===== src/rtl/pcie_rx_descrambler_16.sv =====
// pcie_rx_descrambler_16: Gen1/Gen2 receive descrambler, 2 symbols per pclk.
// Optional DESCR_DISABLE_DETECT_EN adds TS-driven scramble-disable detect.
module pcie_rx_descrambler_16 #(
   parameter logic [15:0] SEED        = 16'hFFFF,
   parameter int          TS_BODY_LEN = 15
) (
   input  logic        pclk,
   input  logic        reset,
   input  logic [15:0] data_in,
   input  logic [1:0]  datak_in,
   input  logic        data_valid_in,
   output logic [15:0] data_out,
   output logic [1:0]  datak_out,
   output logic        data_valid_out,
   output logic [1:0]  os_body_out,
`ifdef DESCR_DISABLE_DETECT_EN
   output logic        scramble_disabled_out,
`endif
   output logic [15:0] lfsr_out
);

   localparam int CW = $clog2(TS_BODY_LEN + 1);
   localparam logic [CW-1:0] LEN = CW'(TS_BODY_LEN);

   typedef enum logic [1:0] {
      DESCR,
      POST_COM,
      TS_BODY
   } state_t;

   typedef struct packed {
      state_t        st;
      logic [CW-1:0] cnt;
      logic [15:0]   lfsr;
`ifdef DESCR_DISABLE_DETECT_EN
      logic          cap;
      logic          prev;
      logic          dis;
`endif
   } ctx_t;

   ctx_t       ctx_q;
   ctx_t       c1;
   ctx_t       c2;
   logic [7:0] o0;
   logic [7:0] o1;
   logic       b0;
   logic       b1;

   // One symbol through the rules; chained twice for the two lanes of a word.
   function automatic void sym_step(
      input  ctx_t       c,
      input  logic [7:0] d,
      input  logic       k,
      output ctx_t       n,
      output logic [7:0] o,
      output logic       b
   );
      logic        com;
      logic        skp;
      logic        ctl;
      logic        body;
      logic        dis;
      logic [7:0]  m;
      logic [15:0] l;
      n    = c;
      o    = d;
      b    = 1'b0;
      m    = '0;
      l    = c.lfsr;
      body = 1'b0;
      dis  = 1'b0;
      com  = k && (d == 8'hBC);
      skp  = k && (d == 8'h1C);
      ctl  = k && ((d == 8'h3C) || (d == 8'h7C));
      if (com) begin
         n.st   = POST_COM;
         n.cnt  = '0;
         n.lfsr = SEED;
      end else begin
         unique case (c.st)
            POST_COM: begin
               if (skp || ctl) begin
                  n.st = DESCR;
               end else begin
                  body  = 1'b1;
                  n.cnt = CW'(1);
                  n.st  = (LEN == CW'(1)) ? DESCR : TS_BODY;
               end
            end
            TS_BODY: begin
               body  = 1'b1;
               n.cnt = c.cnt + CW'(1);
               if (n.cnt == LEN) n.st = DESCR;
            end
            default: ;
         endcase
`ifdef DESCR_DISABLE_DETECT_EN
         if (body && (n.cnt == CW'(1))) n.cap = 1'b0;
         if (body && (n.cnt == CW'(5))) n.cap = d[3];
         if (body && (n.cnt == LEN)) begin
            if (n.cap && c.prev) n.dis = 1'b1;
            n.prev = n.cap;
         end
         dis = n.dis;
`endif
         if (!skp) begin
            for (int i = 0; i < 8; i++) begin
               m[i] = l[15];
               l = {l[14:0], 1'b0} ^ (l[15] ? 16'h0039 : 16'h0000);
            end
            n.lfsr = l;
            if (!k && !body && !dis) o = d ^ m;
         end
         b = body;
      end
   endfunction

   always_comb begin
      sym_step(ctx_q, data_in[7:0], datak_in[0], c1, o0, b0);
      sym_step(c1, data_in[15:8], datak_in[1], c2, o1, b1);
   end

   always_ff @(posedge pclk or posedge reset) begin
      if (reset) begin
         ctx_q.st       <= DESCR;
         ctx_q.cnt      <= '0;
         ctx_q.lfsr     <= SEED;
`ifdef DESCR_DISABLE_DETECT_EN
         ctx_q.cap      <= 1'b0;
         ctx_q.prev     <= 1'b0;
         ctx_q.dis      <= 1'b0;
`endif
         data_out       <= '0;
         datak_out      <= '0;
         data_valid_out <= 1'b0;
         os_body_out    <= '0;
      end else begin
         data_valid_out <= data_valid_in;
         if (data_valid_in) begin
            ctx_q       <= c2;
            data_out    <= {o1, o0};
            datak_out   <= datak_in;
            os_body_out <= {b1, b0};
         end
      end
   end

   assign lfsr_out = ctx_q.lfsr;
`ifdef DESCR_DISABLE_DETECT_EN
   assign scramble_disabled_out = ctx_q.dis;
`endif

endmodule


===== config.mk =====
export PLATFORM = asap7
export DESIGN_NAME = pcie_rx_descrambler_16
export DESIGN_NICKNAME = d
export VERILOG_FILES = /design/src/rtl/pcie_rx_descrambler_16.sv
export SDC_FILE = /design/constraint.sdc
export NUM_CORES = 1
export LEC_CHECK = 0
export BUFFER_PORTS_ARGS = -buffer_cell BUFx2_ASAP7_75t_R
export CORE_ASPECT_RATIO = 0.5
export CORE_MARGIN = 1
export CORE_UTILIZATION = 40
export CORNER = TC
export CTS_CLUSTER_SIZE = 28
export DETAILED_ROUTE_END_ITERATION = 8
export SYNTH_ARGS = -nofsm -noshare
export SYNTH_HDL_FRONTEND = slang
export SYNTH_SLANG_ARGS = --single-unit

===== constraint.sdc =====
# times in ps, capacitances in fF
create_clock -name pclk -period 452 [get_ports pclk]
set_input_delay 0 -clock pclk [delete_from_list [all_inputs] [get_ports pclk]]
set_output_delay 0 -clock pclk [all_outputs]
set_load 10 [all_outputs]

# Word level (Yosys, flattened, before mapping)
# Index checks and enable logic that the tools add are counted.
# totals
register_bits	43
output_inout_bits	37
word_cells	99
# op_classes
addsub	2
eq_ne	14
n_mux	42
bitwise_logic	18
reduce_logical	16
# ops
op	n
16-bit by 6-bit bitwise XOR with 16-bit output	16
6-bit 2-to-1 mux	16
8-bit 2-to-1 mux	6
22-bit 2-to-1 mux	2
16-bit 2-to-1 mux	2
6-bit one-hot mux with 2 select lines	2
8-bit by 5-bit equality test with 1-bit output, second input constant	2
8-bit by 6-bit equality test with 1-bit output, second input constant	2
8-bit by 7-bit equality test with 1-bit output, second input constant	2
8-bit equality test, second input constant	2
8-bit bitwise XOR	2
4-bit by 1-bit adder with 4-bit output, second input constant	2
4-bit equality test, second input constant	2
1-bit logical AND	8
2-bit 2-to-1 mux	4
4-bit 2-to-1 mux	2
1-bit 2-to-1 mux	6
2-bit by 1-bit equality test with 1-bit output, second input constant	2
2-bit equality test, second input constant	2
1-bit zero test	4
1-bit logical OR	4
1-bit one-hot mux with 2 select lines	2

# Depth between registers and ports, before layout
# Gate-level depths: netlist of run 1.
# logic_depth
word_depth	36
depth_mapped	9

# Worst setup path after synthesis of run 1
# Ideal clock, no wire load.
# synth_path
path_type	register to register
start	reg ctx_q, in the netlist lfsr_out[12]
end	reg ctx_q, in the netlist lfsr_out[4]
setup_time_ps	19.0
arrival_time_ps	291.0
path_slack_ps	142.0
path_stages_with_launch	9
path_cell_list	DFFASRHQNx1 > BUFx2 > XOR2x2 > XNOR2x2 > AO21x1 > AO21x1 > XOR2x2 > XNOR2x1 > OA21x2
# synth_via
elab_chain_len	22
word_cells_on_any_way	24
# synth_rtl
item	line	source
start: declaration	42	ctx_t ctx_q;
16-bit by 6-bit bitwise XOR with 16-bit output (3 in series)	110	l = {l[14:0], 1'b0} ^ (l[15] ? 16'h0039 : 16'h0000);
6-bit 2-to-1 mux	110	
16-bit by 6-bit bitwise XOR with 16-bit output (5 in series)	110	
16-bit 2-to-1 mux *	107	if (!skp) begin
22-bit 2-to-1 mux *	76	if (com) begin
16-bit by 6-bit bitwise XOR with 16-bit output (6 in series)	110	
6-bit 2-to-1 mux / 16-bit by 6-bit bitwise XOR with 16-bit output (equally long branches)	110	
16-bit by 6-bit bitwise XOR with 16-bit output / 6-bit 2-to-1 mux (equally long branches)	110	
16-bit by 6-bit bitwise XOR with 16-bit output	110	
16-bit 2-to-1 mux *	107	
22-bit 2-to-1 mux *	76	
# Every way passes the cells marked *; elsewhere a longest branch is shown, timed or not.
# A chain may end at the register's enable or synchronous reset.

# Worst setup path in the final report of run 1
# Same ends and word-level chain as after synthesis.

==> impl_results.md, run 1 <==
- Top-count cell post-synth: INVx1
- Area Growth Syn to Fin: 15.74%
- Worst Path Required: between 400 and 500 ps
- Min-delay worst type: input pin to flop
- M2 global-route usage: 0.2222
- Crit path max fanout: 8
- Post-CTS sizing: 0
- Vias in the first global route: 3,897
- Drt drc: 0
- Setup tns final: 0 ps
- CTS tree: built
- Post-synth top cells: 55 x INVx1, 43 x DFFASRHQNx1, 37 x OA21x2
- Final Instance Area: 62.84 um^2
- Max Transition Viols Final: 0
- Tot Pwr: between 1 and 1.5 mW
- CP startpoint kind: flop
- CTS sink count: 43
- Routed M2 length: 553 um
- Slowest CP cell: DFFASRHQNx1
- Final Instance Count excl. Fillers: 593
- Core area: 133.0 um^2
- Fin crit share: 0.7659
- Min cycle time layout: about 350 ps
- Via count: 4,240
- Row cnt: 30
- Final hold vios: 0
- Via-per-instance ratio: just over 7
- I/O pin total: 58
- Leak: 43.31 nW
- Highest Clock Rate: slightly below 3 GHz
- Port bufs: 57
- Setup Skew: 4.197 ps
- M3 wire len: 594 um
- Seq cells post-synth: 43
- Die H: 10.24 um
- Clk Latency, worst-skew pair: 61 ps
- Status: complete, no violations
- GRT busiest layer: M2
- Final wirelength: ~1.4 mm
- Async SR Flop Fraction: 1.000
- Core Util, Final: 0.4726
- Setup violations, final: 0
- Die width: 18.48 um
- # H-tree levels: 2
- Mapped Avg Cell Area: 0.1278 um^2
- Critical path data arrival time: between 300 and 400 ps
- Number of synthesis warnings: 1
- Worst path max stage delay: 97 ps
- Area post-placement: 59.41 um^2
- Grt total ovfl: 0
- Nature of the critical path endpoint: flop
- Synth top area cells: DFFASRHQNx1 30%, XNOR2x2 9.5%, OA21x2 7.0%
- CTS buffer count: 5
- Clk buf depth: 2
- Distinct cell type count after synthesis: 35
- Leading area contributor after synthesis: DFFASRHQNx1
- Peak VDD IR: 0.006159 V
- Gpl congestion: just over 0.6
- Max-cap violations: 0
- Normalized max-slew margin: 0.4663
- Crit Path Class: flop to flop
- Crit-path cells: XOR2x2, XNOR2x2, AO21x1, AO21x1, XOR2x2, XNOR2x1, OA21x2
- Initial DRC count: 110
- Initial Utilization: 0.4083
- Die area: 189.2 um^2
- Seq/Total Area, Yosys: 0.3002
- M4 WL post-DR: roughly 160 um
- Inst Count DP: 549
- M4 GRT Util: 0.02858
- Number of diodes: 0
- DR pass1 iterations: 4
- Share of layout cells above drive strength 1: 0.4390
- Largest net degree at the start of global routing: 52
- Detailed-placement wirelength estimate: 985 um
- Post-Syn Area: 54.30 um^2
- FF-to-FF setup slack: 106 ps
- Top FF cell, synth: DFFASRHQNx1
- Worst slew pin tran: 170.8 ps
- Pwr Density: 21,340 nW/um^2
- Post-synthesis cell count: 425
- Top cell type's share of synthesized area: 0.3002
- RSZ-0062 raised after global routing: false
- First-pass GRT wire length: 2.111 mm
- Gr usage total: 0.09001
- Nets: between 500 and 600
- Worst-path clk slew: 30 ps
- Antenna Nets Post-Route: 0
- Clock Tree Root: BUFx4
- Avg WL per Cell: 2.297 um
- Grt M3 use: 0.1626
==> critical path, delay by kind of cell, from the launching register on <==
family	cells	cell delay (ps)
XOR/XNOR	4	153
flip-flops	1	97
AO/OA/AOI/OAI	3	81
==> final timing paths <==
check | from | endpoint | cells past startpoint
worst max register to register | lfsr_out[12]$_DFFE_PP1P_ | lfsr_out[4]$_DFFE_PP1P_ | 7
worst min register to register | os_body_out[1]$_DFFE_PP0P_ | os_body_out[1]$_DFFE_PP0P_ | 1
worst max-delay path | lfsr_out[12]$_DFFE_PP1P_ | lfsr_out[4]$_DFFE_PP1P_ | 7
max in group asynchronous | reset | ctx_q[17]$_DFFE_PP0P_ | 6
worst min-delay path | data_in[11] | data_out[11]$_DFFE_PP0P_ | 5
min in group asynchronous | reset | data_out[14]$_DFFE_PP0P_ | 5
==> cell usage in the layout, fill, tap and decap left out, types with 17 or more instances in the layout <==
cell         synthesis  final
BUFx2               36     93
INVx1               55     53
DFFASRHQNx1         43     43
TIEHIx1              1     43
OA21x2              37     37
NAND2x1             34     34
XNOR2x2             32     32
NOR2x1              21     21
AO21x1              21     21
AND2x2              20     20
AND3x1              17     17
==> routing by layer <==
metal	up-vias	share of wire
M1	1541	-
M6	0	0
M7	-	0
M3	308	0.44
M5	0	0.037
M2	2339	0.41
M4	52	0.12
==> cell families (layout without fill, tap and decap cells) <==
kind of cell | Yosys count | count (layout) | share of synthesized area
and+or+nand+nor | 120 | 120 | 0.1990
AOI/OAI and AO/OA | 109 | 109 | 0.2253
other | 1 | 43 | 0.0008056
buffers and inverters | 94 | 160 | 0.09962
DFF | 43 | 43 | 0.3002
xor gates and xnor gates | 58 | 58 | 0.1751
==> sequential cells by signal, indices dropped and copies added (netlist names) <==
name and cells:
ctx_q 6, data_out 16, data_valid_out 1, datak_out 2
lfsr_out 16, os_body_out 2
==> area by class of cell <==
type | instances | area, um^2
clock buffers | 5 | 0.5103
clock inverters | 3 | 0.2916
fillers | 724 | 70.13
inverters | 55 | 2.435
multi-input cells | 287 | 32.54
flip-flops and latches | 43 | 16.30
well taps | 60 | 1.750
tie cells | 43 | 1.881
repair buffers | 97 | 7.130
==> where the power goes <==
part | leakage (nW) | internal (mW) | switching, mW
sequential | 7.85 | 0.178 | 0.0631
combinational | 34.5 | 0.539 | 0.493
clock | 0.955 | 0.0239 | 0.0442
==> metrics by stage <==
stage | hold WS [ps] | setup WS (ps)
global placement | 26.74 | 112.6
finish | 0.5536 | 105.8
CTS | 0.9444 | 109.8
floorplan | -10.38 | 142.0
detailed placement | 26.19 | 109.7
global route | 1.753 | 98.53
==> timing repair <==
item | CTS | global route
setup buffers | 0 | 0
hold endpoints to repair | 49 | 3
hold buffers | 33 | 3
Power figures use the tool's default switching activity.
==> inputs of run 2 (changes only) <==
==> constraint.sdc (replaced) <==
# times in ps, capacitances in fF
create_clock -name pclk -period 350 [get_ports pclk]
set_input_delay 0 -clock pclk [delete_from_list [all_inputs] [get_ports pclk]]
set_output_delay 0 -clock pclk [all_outputs]
set_load 10 [all_outputs]
==> impl_results.md, run 2 (synthesis results as in run 1) <==
- Status: complete, no violations
- Max Transition Viols Final: 0
- Worst slew pin tran: ~180 ps
- Final hold vios: 0
- Setup violations, final: 0
- Final Instance Count excl. Fillers: 595
- Gpl congestion: about 0.61
- First-pass GRT wire length: 2.012 mm
- Pwr Density: roughly 28,000 nW/um^2
- Gr usage total: 0.08539
- Nets: 555
- Initial DRC count: 115
- Sequential share of power: 0.168
- I/O pin total: 58
- Worst Path Required: 404 ps
- Detailed-placement wirelength estimate: just under 1 mm
- Number of diodes: 0
- Max-cap violations: 0
- Critical path data arrival time: 369 ps
- Worst-case hold slack: 2.353 ps
- # H-tree levels: 2
- Nature of the critical path endpoint: flop
- Clk buf depth: 2
- Worst-path clk slew: 26 ps
- Crit Path Class: flop to flop
- Share of layout cells above drive strength 1: 0.4411
- Clock Tree Root: BUFx4
- Crit path top cell by count: OA211x2
- Crit path max fanout: 6
- Commonest non-fill, non-tap cell in the layout: BUFx2
- Clk Latency, worst-skew pair: a little under 60 ps
- NetSw: 0.7695 mW
- Largest net degree at the start of global routing: 52
- Antenna Nets Post-Route: 0
- Cts hold-fix bufs: 27
- CTS tree: built
- Setup tns final: 0 ps
- Clk pwr share: 0.047
- Most frequent cells in the layout: 85 x BUFx2, 53 x INVx1, 43 x DFFASRHQNx1, 43 x TIEHIx1, 37 x OA21x2
- Pint: 0.9692 mW
- Switching portion of total power: 0.4426
- Crit-path cells: INVx1, AND4x1, NOR2x1, OA211x2, OA211x2, AO21x1, AO22x2
- Post-CTS sizing: 0
- RSZ-0062 raised after global routing: false
- Via-per-instance ratio: 7.081
- Core area: 133.0 um^2
- Slowest CP cell: DFFASRHQNx1
- CTS buffer count: 5
- Area Growth Syn to Fin: 16.38%
- Drt drc: 0
- Portion of total power attributed to combinational logic: 0.785
- Inst Count DP: 560
- Avg WL per Cell: 2.200 um
- Row cnt: 30
- Critical path's top delay family: compound AO/OA/AOI/OAI gates
- CP startpoint kind: flop
- Die area: 189.2 um^2
- DR pass1 iterations: 4
- Highest Clock Rate: 3.172 GHz
- Worst path max stage delay: ~82 ps
- Core Util, Final: 0.4752
- Die H: 10.24 um
- Die width: about 18 um
- Fin crit share: 0.9006
- Initial Utilization: 0.4083
- Normalized max-slew margin: 0.4366
- Via count: 4,213
- Post-CTS setup buffers: 0
- Min-delay worst type: input pin to flop
- CTS sink count: between 40 and 50
- Vias in the first global route: 3,667
- Final wirelength: 1.309 mm
- Peak VDD IR: 0.007201 V
- Port bufs: 57
- Setup Skew: around 4.4 ps
- Min cycle time layout: between 300 and 400 ps
- Tot Pwr: 1.739 mW
- Critical path buffers and inverters: 1
- Leak: 44.23 nW
- Grt total ovfl: 0
==> run 2: cell types whose count changed in the layout (fill, tap and decap cells not counted) <==
| cell | before | now |
|---|---|---|
| BUFx3 | 4 | 13 |
| BUFx2 | 93 | 85 |
| BUFx6f | 0 | 2 |
| INVx3 | 0 | 2 |
| INVx4 | 2 | 0 |
| INVx6 | 1 | 0 |
==> run 2: cell type report <==
class / count / area [um^2]
Tap cell: 60 / 1.750
Inverter: 55 / 2.435
Multi-Input combinational cell: 287 / 32.54
Clock buffer: 6 / 0.5832
Fill cell: 730 / 69.78
Timing Repair Buffer: 99 / 7.552
Sequential cell: 43 / 16.30
Clock inverter: 2 / 0.1458
Tie cell: 43 / 1.881
==> run 2: stage by stage <==
step | worst slack [ps] | instance area, um^2
finish | 34.77 | 63.19
global route | 28.36 | 63.19
floorplan | 40.00 | 56.13
detailed placement | 32.92 | 60.49
global placement | 32.87 | 60.49
CTS | 38.52 | 63.19
==> run 2: path summary, 6_finish.rpt <==
path / from / endpoint / slack [ps] / cells after the start
min in group asynchronous: reset / data_out[1]$_DFFE_PP0P_ / 4 / 4
worst max-delay path: ctx_q[21]$_DFFE_PP0P_ / ctx_q[17]$_DFFE_PP0P_ / 35 / 7
worst min-delay path: data_in[1] / data_out[1]$_DFFE_PP0P_ / 2 / 4
worst min register to register: ctx_q[16]$_DFFE_PP0P_ / ctx_q[16]$_DFFE_PP0P_ / 55 / 1
worst max register to register: ctx_q[21]$_DFFE_PP0P_ / ctx_q[17]$_DFFE_PP0P_ / 35 / 7
max in group asynchronous: reset / ctx_q[16]$_DFFE_PP0P_ / 246 / 5
==> run 2: worst register-to-register path, delay by kind of cell (launching register included) <==
kind                   cells  stage delay [ps]
AOI/OAI and AO/OA          4              137
and+or+nand+nor            2               65
buffers and inverters      1               28
DFF                        1               82
==> run 2: power by group through the flow <==
stage	Clock, mW	Combinational (mW)	Sequential (mW)
floorplan	0	1.23	0.277
global placement	0	1.35	0.297
detailed placement	0	1.35	0.296
CTS	0.0838	1.36	0.292
global route	0.0886	1.41	0.297
finish	0.0824	1.36	0.292
==> run 2: routing by layer <==
layer | wire length [um] | part of all wire | track usage | up-vias
M1 | - | - | - | 1544
M2 | 558 | 0.43 | 0.2187 | 2331
M3 | 580 | 0.44 | 0.1567 | 299
M4 | 134 | 0.10 | 0.02283 | 39
M5 | 35 | 0.027 | 0.01686 | 0
M6 | 0 | 0 | 0 | 0
M7 | 0 | 0 | 0 | -
==> inputs of run 3 (changes only) <==
==> constraint.sdc (replaced) <==
# times in ps, capacitances in fF
create_clock -name pclk -period 385 [get_ports pclk]
set_input_delay 0 -clock pclk [delete_from_list [all_inputs] [get_ports pclk]]
set_output_delay 0 -clock pclk [all_outputs]
set_load 10 [all_outputs]
==> impl_results.md, run 3 (synthesis results as in run 1) <==
- # H-tree levels: 2
- Via count: 4,172
- Most frequent cells in the layout: 86 x BUFx2, 53 x INVx1, 43 x DFFASRHQNx1, 43 x TIEHIx1, 37 x OA21x2
- Worst slew pin tran: 238.3 ps
- Reg2reg end: data_out[3]$_DFFE_PP0P_
- Worst setup endpoint: data_out[3]$_DFFE_PP0P_
- Max-cap violations: 0
- CP startpoint kind: flop
- Crit Path Class: flop to flop
- First-pass GRT wire length: 1.989 mm
- Avg WL per Cell: ~2.2 um
- Core Util, Final: 0.4747
- Final Instance Count excl. Fillers: 594
- Die H: 10.24 um
- Grt total ovfl: 0
- Via-per-instance ratio: 7.024
- Setup violations, final: 0
- Failing checks: negative hold slack
- Setup tns final: 0 ps
- Share of layout cells above drive strength 1: 0.4401
- Area post-placement: 60.11 um^2
- Setup Skew: 4.019 ps
- Final Instance Area: 63.12 um^2
- NetSw: 0.6995 mW
- Row cnt: 30
- Critical Path Source: ctx_q[20]$_DFFE_PP0P_
- Nets: 554
- Highest Clock Rate: about 3.1 GHz
- Antenna Nets Post-Route: 0
- CTS sink count: 43
- Initial DRC count: 111
- Fin crit share: 0.8377
- Final wirelength: 1.291 mm
- Largest net degree at the start of global routing: 52
- Worst-case hold slack: -1.836 ps
- Gpl congestion: 0.6207
- FF-to-FF setup slack: 62 ps
- Commonest non-fill, non-tap cell in the layout: BUFx2
- Crit path max fanout: 8
- Sequential share of power: 0.170
- CTS buffer count: 5
- Die width: 18.48 um
- Core area: about 130 um^2
- Min-delay worst type: input pin to asynchronous set/reset pin
- Leak: 44.04 nW
- Gr usage total: 0.08438
- Die area: ~190 um^2
- Drt drc: 0
- Post-CTS sizing: 0
- DR pass1 iterations: 4
- R2R depth: 7
- Clk Latency, worst-skew pair: 60 ps
- Final hold vios: 2
- Clock Tree Root: BUFx4
- Pint: approximately 0.9 mW
- Critical path data arrival time: 365 ps
- Detailed-placement wirelength estimate: approximately 970 um
- FF-to-FF Start: ctx_q[20]$_DFFE_PP0P_
- Port bufs: 57
- Peak VDD IR: 0.006042 V
- Normalized max-slew margin: 0.2553
- Pwr Density: 25,140 nW/um^2
- Clk pwr share: 0.055
- Min cycle time layout: roughly 320 ps
- Worst Path Required: roughly 430 ps
- I/O pin total: 58
- Number of diodes: 0
- Worst-path clk slew: 27 ps
- Status: finished with violations
- Portion of total power attributed to combinational logic: 0.775
- RSZ-0062 raised after global routing: false
- Inst Count DP: roughly 560
- Initial Utilization: 0.4083
- Post-CTS setup buffers: 0
- Clk buf depth: 2
- Vias in the first global route: about 3,700
- CTS tree: built
- Nature of the critical path endpoint: flop
- Switching portion of total power: 0.4408
- Max Transition Viols Final: 0
- Area Growth Syn to Fin: 16.25%
-- run 3: repair_timing --
action | 4_1_cts | 5_1_grt
hold endpoints to repair | 52 | 0
setup endpoints to repair | 0 | 0
hold buffers | 29 | 0
-- run 3: cell type report --
cell class                 instances  area [um^2]
fill                             715        69.85
multi-input combinational        287        32.54
sequential                        43        16.30
timing repair buffer              98        7.319
inverter                          55        2.435
tie                               43        1.881
tap                               60        1.750
clock buffer                       6       0.7144
clock inverter                     2       0.1750
-- run 3: worst min-delay path by stage --
stage / startpoint / end / cells past startpoint
2_1_floorplan: data_valid_in / data_valid_out$_DFF_PP0_ / 0
3_3_place_gp: data_valid_in / data_valid_out$_DFF_PP0_ / 1
3_5_place_dp: data_valid_in / data_valid_out$_DFF_PP0_ / 1
4_1_cts: datak_in[0] / datak_out[0]$_DFFE_PP0P_ / 4
5_1_grt: datak_in[0] / datak_out[0]$_DFFE_PP0P_ / 4
6_report: reset / datak_out[1]$_DFFE_PP0P_ / 3
-- run 3: routing by layer --
metal  routed length (um)  global-route usage  vias to the layer above  share of wire
M4                    122             0.02097                       48          0.095
M1                      -                   -                     1544              -
M3                    580              0.1587                      269           0.45
M5                     36             0.01892                        0          0.028
M2                    551              0.2112                     2311           0.43
M6                      0                   0                        0              0
M7                      0                   0                        -              0
-- run 3: power by group through the flow --
stage | registers (mW) | logic (mW) | clock network, mW
after global placement | 0.275 | 1.22 | 0
after CTS | 0.270 | 1.23 | 0.0879
after detailed placement | 0.274 | 1.22 | 0
after floorplan | 0.251 | 1.12 | 0
final | 0.270 | 1.23 | 0.0866
after global routing | 0.275 | 1.27 | 0.0911
-- run 3: metrics by stage --
step	power, mW	hold slack [ps]	setup WS [ps]
finish	1.587	-1.836	62.49
global route	1.637	0.8676	49.05
CTS	1.589	1.085	64.19
detailed placement	1.497	26.98	54.04
global placement	1.496	26.48	55.44
floorplan	1.372	-10.38	75.00
-- run 3: critical path, stage by stage (launching register included) --
cell,delay [ps]
DFFASRHQNx1,82
INVx1,25
NAND2x1,16
AOI21x1,36
OR3x1,60
NOR2x1,26
XOR2x2,39
OA21x2,20
